--- config.mk ---
export PLATFORM = asap7
export DESIGN_NAME = alu_cmd_sequencer
export DESIGN_NICKNAME = d
export VERILOG_FILES = /design/src/rtl/alu_cmd_sequencer.sv
export SDC_FILE = /design/constraint.sdc
export NUM_CORES = 1
export LEC_CHECK = 0
export BUFFER_PORTS_ARGS = -buffer_cell BUFx2_ASAP7_75t_R
export CORE_MARGIN = 1
export CORE_UTILIZATION = 40
export CORNER = BC
export CTS_CLUSTER_DIAMETER = 8
export DETAILED_ROUTE_END_ITERATION = 12
export HOLD_SLACK_MARGIN = 3.0
export PLACE_DENSITY = 0.65
export RECOVER_POWER = 50
export SLEW_MARGIN = 20
export SYNTH_ARGS = -nofsm -noshare
export SYNTH_HDL_FRONTEND = slang
export SYNTH_SLANG_ARGS = --single-unit
--- constraint.sdc ---
# times in ps, capacitances in fF
create_clock -name clk -period 170 [get_ports clk]
set_input_delay 17 -clock clk [delete_from_list [all_inputs] [get_ports clk]]
set_output_delay 17 -clock clk [all_outputs]
set_load 3 [all_outputs]
--- src/rtl/alu_cmd_sequencer.sv ---
// Registered command front-end for the combinational ALU: result and flags are visible 2 cycles after acceptance.
// One command in flight; cmd_ready is low until the held result is taken by res_valid && res_ready.
module alu_cmd_sequencer #(
  parameter int               WIDTH    = 8,
  parameter int               SEL_W    = 4,
  parameter logic [WIDTH-1:0] ACC_INIT = '0
) (
  input  logic             clk,
  input  logic             rst_n,
  input  logic             cmd_valid,
  output logic             cmd_ready,
  input  logic [SEL_W-1:0] cmd_op,
  input  logic             cmd_use_acc,
  input  logic [WIDTH-1:0] cmd_a,
  input  logic [WIDTH-1:0] cmd_b,
  input  logic             cmd_wb,
  output logic [WIDTH-1:0] alu_a,
  output logic [WIDTH-1:0] alu_b,
  output logic [SEL_W-1:0] alu_sel,
  input  logic [WIDTH-1:0] alu_out,
  input  logic [4:0]       alu_flags,
  output logic             res_valid,
  input  logic             res_ready,
  output logic [WIDTH-1:0] res_data,
  output logic [4:0]       flags,
  output logic [WIDTH-1:0] acc,
  output logic             busy
);

  typedef enum logic [1:0] {IDLE, EXEC, HOLD} state_t;

  state_t state;
  logic   wb;

  always_ff @(posedge clk) begin
    if (!rst_n) begin
      state     <= IDLE;
      wb        <= 1'b0;
      acc       <= ACC_INIT;
      flags     <= '0;
      res_data  <= '0;
      res_valid <= 1'b0;
      alu_a     <= '0;
      alu_b     <= '0;
      alu_sel   <= '0;
    end else begin
      case (state)
        IDLE: begin
          if (cmd_valid) begin
            // acc already includes the previous command's write-back here
            alu_a   <= cmd_use_acc ? acc : cmd_a;
            alu_b   <= cmd_b;
            alu_sel <= cmd_op;
            wb      <= cmd_wb;
            state   <= EXEC;
          end
        end
        EXEC: begin
          res_data  <= alu_out;
          flags     <= alu_flags;
          if (wb) acc <= alu_out;
          res_valid <= 1'b1;
          state     <= HOLD;
        end
        HOLD: begin
          if (res_ready) begin
            res_valid <= 1'b0;
            state     <= IDLE;
          end
        end
        default: begin
          res_valid <= 1'b0;
          state     <= IDLE;
        end
      endcase
    end
  end

  assign cmd_ready = (state == IDLE);
  assign busy      = (state != IDLE);

endmodule
==> results of run 1 <==
[placed cells by master, fill, tap and decap left out]
master and instances:
BUFx3 6, AND2x2 8, INVx3 2, DFFHQNx2 1, AO21x1 41, BUFx2 115
NAND2x1 9, INVx2 1, DFFHQNx1 44, INVx4 1, OR3x1 2, OA211x2 43
AND3x1 1, INVx1 45, BUFx4f 1, BUFx12 1, AOI21x1 1, INVx5 1
OAI21x1 1, NAND2x2 3
[how the worst min path moves through the flow]
stage | cells past startpoint | to | slack, ps
5_1_grt | 3 | alu_b[1]$_SDFFE_PN0P_ | 3
2_1_floorplan | 2 | state[1]$_SDFFE_PN0P_ | 25
3_3_place_gp | 2 | flags[2]$_SDFFE_PN0P_ | 39
3_5_place_dp | 2 | alu_b[0]$_SDFFE_PN0P_ | 40
4_1_cts | 3 | alu_b[3]$_SDFFE_PN0P_ | 5
6_report | 3 | alu_a[6]$_SDFFE_PN0P_ | 5
[cell type report]
class / count / area (sq um) / share of cell area [%]
multi-input combinational: 109 / 11.0 / 29.4
timing repair buffer: 117 / 8.66 / 23.1
tap: 60 / 1.75 / 4.66
timing repair inverter: 1 / 0.0583 / 0.155
clock buffer: 6 / 0.598 / 1.59
inverter: 47 / 2.16 / 5.75
sequential: 45 / 13.1 / 35.0
clock inverter: 2 / 0.146 / 0.389
[registers in the layout, summed over array words and instances, names as in the netlist]
signal	cells
wb	1
res_valid	1
acc	8
state	2
alu_sel	4
res_data	8
alu_b	8
flags	5
alu_a	8
[where the power goes]
part           switching (mW)  internal, mW  leakage, nW  total, mW
combinational           0.111         0.120         14.4      0.231
sequential             0.0110         0.437         7.34      0.448
clock                   0.135        0.0870        0.544      0.222
total                   0.257         0.644         22.3      0.901
[metal layers]
metal / wire length, microns / track usage [%]
M3: 289 / 13.5
M6: 0 / 0
M7: 0 / 0
M4: 49 / 3.35
M2: 227 / 14.5
M5: 47 / 3.79
[kinds of logic (layout without fill, tap and decap cells)]
| logic type | Yosys count | in the layout | share of synthesized area (%) |
|---|---|---|---|
| DFF | 45 | 45 | 46.7 |
| AOI/OAI and AO/OA | 86 | 86 | 31.4 |
| buffers and inverters | 64 | 173 | 14.3 |
| and+or+nand+nor | 23 | 23 | 7.57 |
[metrics by stage]
stage	area (sq um)	instances
floorplan	28.1	218
global placement	34.2	346
detailed placement	34.2	346
CTS	37.0	382
global route	37.5	387
finish	37.5	387
[critical path: cells and delay by family (launching register included)]
| kind | cells | cell delay [ps] |
|---|---|---|
| buffers and inverters | 2 | 30 |
| and+or+nand+nor | 1 | 18 |
| DFF | 1 | 56 |
[what timing repair did]
item,CTS,global route
setup endpoints to repair,1,8
gates cloned,1,0
hold endpoints to repair,35,3
hold buffers,27,3
pin swaps,1,1
resized for setup,1,4
setup buffers,0,2
[cells in the mapped netlist]
library cell / instances
BUFx6f: 3
AOI21x1: 1
OAI21x1: 1
AND3x1: 1
BUFx12f: 2
OR3x1: 2
AND2x2: 8
BUFx3: 2
OA211x2: 43
NAND2x2: 2
NAND2x1: 10
DFFHQNx1: 45
INVx5: 1
BUFx2: 10
INVx4: 1
INVx1: 45
AO21x1: 41
==> metrics.md, run 1 <==
| Metric | Value |
|---|---|
| Crit path launch | state[1]$_SDFFE_PN0P_ |
| Largest area contributor in the netlist | DFFHQNx1 |
| Synth top area share | a little under half |
| First-pass GRT wire length | approximately 990 microns |
| Min Tclk post-route | approximately 170 ps |
| Synth Instances | approximately 220 |
| Worst vdd ir | 5.07 mV |
| Setup ws final | 4.83 ps |
| P_leak | between 20 and 25 nW |
| Via count | between 2,000 and 2,500 |
| Tot Pwr | around 0.9 mW |
| Synth Net Count | roughly 260 |
| ANT nets after route | 0 |
| Skew-Pair Late Insertion Delay | 41 ps |
| Fin nets | between 300 and 400 |
| Synth Register Bits | 45 |
| Post-synthesis cell type count | 17 |
| Max Cap Violations | 0 |
| Core area | between 60 and 70 sq um |
| Rel. slew slack | between 70% and 80% |
| DP Worst Slack | between 1.5 and 2 ps |
| Final setup viols | 0 |
| Iter 0 DRT Violations | 28 |
| Mapped cell area | ~28 sq um |
| Die X-Extent | between 10 and 15 microns |
| TritonCTS Buffers | 5 |
| Slew @ Worst Pin | roughly 96 ps |
| Vias in the first global route | between 2,000 and 2,500 |
| First-pass iteration count of the detailed router | 3 |
| Routed WL per cell | around 1.6 microns |
| Vias per inst | a little under 6 |
| Pin count of the biggest net entering global routing | 46 |
| Critical R2R Capture | alu_sel[0]$_SDFFE_PN0P_ |
| Status | finished, final reports clean |
| Fmax | 6050 MHz |
| Yosys warns | 1 |
| Post-layout util | a little under three fifths |
| RSZ-0062 raised after global routing | false |
| Grt ovf | 0 |
| Hold Crit Class | in -> reg |
| TritonCTS clock tree | done |
| CTS root buf | BUFx2 |
| Worst setup path endpoint | cmd_ready |
| Sequential area share after synthesis | a little under half |
| Max H-tree Level | 2 |
| Final WL | a little over 600 microns |
| Worst Path Arrival | about 150 ps |
| Filler cells | between 300 and 400 |
| Hpwl dp | 435 microns |
| Clk buf depth | 2 |
| Row count | 30 |
| CP Max Fanout | 12 |
| Max Slew Vio Count | 0 |
| Starting Density | 41.7% |
| Area grow syn2layout | 33.5% |
| FF-to-FF path depth | 6 |
| R2r startpoint | state[1]$_SDFFE_PN0P_ |
| WP data required | approximately 150 ps |
| Pwr Density | 24,000 mW/mm^2 |
| Worst Setup End Kind | output port |
| Port Buffer Count | between 80 and 90 |
| WHS | approximately 5 ps |
| Top cells by area, synth | DFFHQNx1, OA211x2, AO21x1 |
| Tcrit/Tclk final | a little over nine tenths |
| CP cell instances | NAND2x2 > INVx5 > BUFx4f |
| Final hold violations | 0 |
| Mapped Avg Cell Area | approximately 0.13 sq um |
| Origin of the worst min-delay path | cmd_a[6] |
| Worst Clk Skew | 3.59 ps |
| GRT Util Overall | between 7 and 8% |
| Share of cells above drive strength 1 | roughly 56% |
| Final TNS setup | 0 ps |
| Clock Sink Count | 45 |
| Die Area | roughly 110 sq um |
| Highest-delay cell along the critical path | DFFHQNx2 |
| Routability cong. | roughly 0.51 |
| Worst Path Class, Setup | reg -> out |
| Die Span Y | 10.4 microns |
| Post-route DRC | 0 |
| Clock-pin transition on the worst setup and hold timing paths | about 31 ps |
| Number of diodes | 0 |
| CP Launch Type | flip-flop |
| Max incr delay on CP | between 50 and 60 ps |
| Reg2reg setup slack | between 8 and 9 ps |
| # IOs | between 80 and 90 |
(Power assumes the default switching activity.)
==> run 2: changes to the inputs <==
CORE_UTILIZATION = 33   (was 40)
PLACE_DENSITY = 0.55   (was 0.65)
==> metrics.md, run 2 (same netlist as run 1, synthesis figures left out) <==
| Metric | Value |
|---|---|
| WP data required | about 150 ps |
| ANT nets after route | 0 |
| Max Slew Vio Count | 0 |
| Filler cells | about 460 |
| Slew @ Worst Pin | slightly below 100 ps |
| Max H-tree Level | 2 |
| First-pass GRT wire length | approximately 990 microns |
| Via count | around 2,300 |
| P_leak | between 20 and 25 nW |
| CTS root buf | BUFx2 |
| Status | finished, final reports clean |
| RSZ-0062 raised after global routing | false |
| Core area | between 80 and 90 sq um |
| Min Tclk post-route | 160 ps |
| Reg2reg setup slack | 10 ps |
| Vias per inst | roughly 5.7 |
| Final WL | between 600 and 700 microns |
| Most common cell after layout, fill and taps aside | BUFx2 |
| Iter 0 DRT Violations | 67 |
| Hold Crit Class | in -> reg |
| Most frequent cells in the layout | BUFx2, INVx1, DFFHQNx1, OA211x2, AO21x1 |
| Die X-Extent | approximately 11 microns |
| Fin nets | 380 |
| Rel. slew slack | a little over two thirds |
| GRT Util Overall | just over 6% |
| Clock-pin transition on the worst setup and hold timing paths | around 33 ps |
| Tcrit/Tclk final | a little over nine tenths |
| Vias in the first global route | 2,290 |
| TritonCTS clock tree | done |
| Row count | 33 |
| CP Max Fanout | 12 |
| Die Area | around 130 sq um |
| Worst Setup End Kind | output port |
| Final setup viols | 0 |
| Area grow syn2layout | 40.1% |
| Worst vdd ir | between 6 and 7 mV |
| Worst Path Arrival | approximately 140 ps |
| Number of diodes | 0 |
| Share of cells above drive strength 1 | between 50 and 60% |
| Pwr Density | around 26,000 mW/mm^2 |
| First-pass iteration count of the detailed router | 3 |
| Routability cong. | 0.519 |
| # IOs | a little over 80 |
| Starting Density | between 30% and 40% |
| TritonCTS Buffers | 5 |
| Pin count of the biggest net entering global routing | between 40 and 50 |
| Worst Clk Skew | around 3.6 ps |
| Port Buffer Count | 82 |
| Grt ovf | 0 |
| Final hold violations | 0 |
| Hpwl dp | between 400 and 500 microns |
| Final TNS setup | 0 ps |
| Clk buf depth | 2 |
| Tot Pwr | approximately 1.0 mW |
| Skew-Pair Late Insertion Delay | between 40 and 50 ps |
| CP Launch Type | flip-flop |
| Routed WL per cell | approximately 1.6 microns |
| Clock Sink Count | between 40 and 50 |
| Die Span Y | 11.2 microns |
| Max Cap Violations | 0 |
| Worst Path Class, Setup | reg -> out |
| Fmax | around 6200 MHz |
| Post-route DRC | 0 |
[run 2: changes by cell type in the layout (fill, tap and decap cells not counted), sizes merged]
cell,before,now
INV,50,48
BUF,123,140
[run 2: metal layers]
metal / GRT usage (%) / wire length, microns / vias up
M2: 13.3 / 265 / 1195
M1: - / - / 967
M6: 0 / 0 / 0
M7: 0 / 0 / -
M5: 2.55 / 38 / 0
M3: 11.2 / 287 / 112
M4: 3.10 / 57 / 46
[run 2: area by class of cell]
| class | count | area, sq um | share of cell area (%) |
|---|---|---|---|
| tap | 66 | 1.92 | 4.89 |
| inverter | 47 | 2.16 | 5.48 |
| sequential | 45 | 13.1 | 33.3 |
| timing repair buffer | 132 | 9.84 | 25.0 |
| clock buffer | 8 | 1.31 | 3.33 |
| timing repair inverter | 1 | 0.0583 | 0.148 |
| multi-input combinational | 109 | 11.0 | 27.8 |
[run 2: what timing repair did]
action	in CTS	in global routing
cloned	0	1
hold endpoints to repair	35	15
hold buffers	27	15
pin swaps	0	1
endpoints found under the setup margin	1	1
setup buffers	1	2
resized for setup	1	2
[run 2: critical path: stages (launching register included)]
cell	delay, ps
DFFHQNx1	50
NAND2x2	19
INVx5	11
BUFx4f	18
[run 2: where the power goes]
| group | internal, mW | switching (mW) |
|---|---|---|
| Clock | 0.204 | 0.141 |
| Combinational | 0.126 | 0.113 |
| Sequential | 0.437 | 0.0105 |
| Total | 0.768 | 0.265 |
[run 2: path summary, 6_finish.rpt]
path                            end              startpoint  depth (start not counted)
min           alu_b[0]$_SDFFE_PN0P_                cmd_b[0]                          3
min reg2reg  res_valid$_SDFFE_PN0P_  res_valid$_SDFFE_PN0P_                          2
max                       cmd_ready   state[0]$_SDFFE_PN0P_                          3
max reg2reg     acc[6]$_SDFFE_PN0P_   state[1]$_SDFFE_PN0P_                          6
[run 2: through the flow]
step	cells	utilization (%)	setup slack [ps]	instance area (sq um)	hold slack, ps
3_3_place_gp	354	42.4	2.92	34.6	39.4
4_1_cts	390	46.5	1.44	38.0	3.55
6_report	408	48.2	9.78	39.4	5.65
3_5_place_dp	354	42.4	0.114	34.6	39.5
5_1_grt	408	48.2	0.220	39.4	3.08
2_1_floorplan	218	-	17.9	28.1	24.7
==> run 3: changes to the inputs <==
CTS_BUF_LIST = BUFx4_ASAP7_75t_R   (was unset)
==> metrics.md, run 3 (same netlist as run 1, synthesis figures left out) <==
| Metric | Value |
|---|---|
| M4 routed wirelength | slightly above 60 microns |
| Port Buffer Count | 82 |
| Tot Pwr | 0.917 mW |
| First-pass iteration count of the detailed router | 4 |
| Max Cap Violations | 0 |
| Routed length on M2 | approximately 260 microns |
| Clk buf depth | 2 |
| Die X-Extent | 11.2 microns |
| Fmax | 6260 MHz |
| ANT nets after route | 0 |
| Hpwl dp | roughly 440 microns |
| Grt ovf | 0 |
| Worst Setup End Kind | output port |
| Worst vdd ir | just under 5 mV |
| Vias in the first global route | roughly 2,300 |
| Via count | between 2,000 and 2,500 |
| WP data required | around 150 ps |
| Min Tclk post-route | roughly 160 ps |
| CP top delay family | flip-flops |
| Die Span Y | approximately 11 microns |
| Post-route DRC | 0 |
| Clk pwr share | between 20% and 30% |
| Slew @ Worst Pin | 96.4 ps |
| Core area | between 80 and 90 sq um |
| Int Pwr | roughly 0.65 mW |
| CP Max Fanout | 12 |
| CTS root buf | BUFx4 |
| Max Slew Vio Count | 0 |
| Pwr Density | 23,800 mW/mm^2 |
| Final setup viols | 0 |
| TritonCTS clock tree | done |
| CP Launch Type | flip-flop |
| Skew-Pair Late Insertion Delay | about 42 ps |
| Worst Path Arrival | roughly 140 ps |
| WHS | 3.97 ps |
| Max H-tree Level | 2 |
| Iter 0 DRT Violations | 76 |
| Comb pwr share | about a quarter |
| Highest-delay cell along the critical path | DFFHQNx1 |
| Hold Crit Class | in -> reg |
| Max incr delay on CP | 48 ps |
| Most frequent cells in the layout | BUFx2, INVx1, DFFHQNx1, OA211x2, AO21x1 |
| Final WL | ~640 microns |
| Switching power of the nets | between 0.2 and 0.3 mW |
| Seq pwr share | 48.8% |
| TritonCTS Buffers | 5 |
| Final TNS setup | 0 ps |
| Area grow syn2layout | 37.2% |
| Filler cells | approximately 470 |
| Clock-pin transition on the worst setup and hold timing paths | roughly 21 ps |
| Routability cong. | 0.519 |
| DP Worst Slack | about 0.11 ps |
| Number of diodes | 0 |
| Row count | 33 |
| Routed WL per cell | about 1.6 microns |
| Worst Path Class, Setup | reg -> out |
| Pin count of the biggest net entering global routing | 46 |
| GRT Util Overall | under 10% |
| Status | finished, final reports clean |
| Switching share of total power | 28.7% |
| First-pass GRT wire length | roughly 990 microns |
| CP Buf/Inv Count | 2 |
| WL M3 | ~280 microns |
| Clock Sink Count | 45 |
| Rel. slew slack | about 70% |
| P_leak | 23.0 nW |
| Most common cell after layout, fill and taps aside | BUFx2 |
| Final hold violations | 0 |
| Vias per inst | 5.63 |
| Fin nets | about 380 |
| RSZ-0062 raised after global routing | false |
| CP cell instances | NAND2x2 > INVx5 > BUFx4f |
| Setup ws final | approximately 10 ps |
| Starting Density | 34.4% |
| Die Area | around 130 sq um |
| # IOs | 83 |
| Worst Clk Skew | ~2.4 ps |
| Tcrit/Tclk final | 93.9% |
| Share of cells above drive strength 1 | 57.1% |
[run 3: path summary, 6_finish.rpt]
check                               from                      to  slack [ps]  cells after the start
hold reg to reg   res_valid$_SDFFE_PN0P_  res_valid$_SDFFE_PN0P_          53                      2
setup / recovery   state[0]$_SDFFE_PN0P_               cmd_ready          10                      3
setup reg to reg   state[1]$_SDFFE_PN0P_     acc[6]$_SDFFE_PN0P_          13                      6
hold / removal                  cmd_b[6]   alu_b[6]$_SDFFE_PN0P_           4                      3
[run 3: routing by layer]
layer	track usage, %	up-vias	share of wire (%)
M4	3.00	45	9.7
M6	0	0	0
M2	13.3	1156	40
M3	11.2	116	44
M7	0	-	0
M5	2.35	0	6.1
M1	-	959	-
[run 3: worst reg2reg max path: cells and delay by family (launching register included)]
| family | cells | stage delay [ps] |
|---|---|---|
| buf+inv | 3 | 48 |
| compound gates | 1 | 20 |
| flops | 1 | 48 |
| simple gates | 2 | 35 |
[run 3: per-stage QoR]
stage          utilization [%]  instance area [sq um]  cells
6_report                  47.1                   38.6    404
5_1_grt                   47.1                   38.6    404
3_3_place_gp              42.4                   34.6    354
3_5_place_dp              42.4                   34.6    354
2_1_floorplan                -                   28.1    218
4_1_cts                   45.8                   37.5    390
[run 3: layout make-up]
cell class,instances,area (sq um),area share (%)
Clock buffer,6,0.612,1.59
Clock inverter,2,0.175,0.454
Inverter,47,2.16,5.60
Multi-Input combinational cell,109,11.0,28.4
Sequential cell,45,13.1,34.1
Tap cell,66,1.92,4.99
Timing Repair Buffer,128,9.54,24.7
Timing Repair inverter,1,0.0583,0.151
[run 3: power by group through the flow]
stage / sequential, mW / combinational [mW] / clock (mW)
detailed placement: 0.463 / 0.214 / 0
CTS: 0.448 / 0.230 / 0.235
floorplan: 0.462 / 0.161 / 0
global route: 0.449 / 0.250 / 0.247
global placement: 0.463 / 0.214 / 0
finish: 0.447 / 0.237 / 0.232
[run 3: repair_timing]
item                                    in CTS  in global routing
gates resized for setup                      1                  2
endpoints found under the setup margin       1                  1
hold buffers                                27                 11
hold endpoints to repair                    35                 11
cloned                                       0                  1
pin swaps                                    0                  1
setup buffers                                1                  2
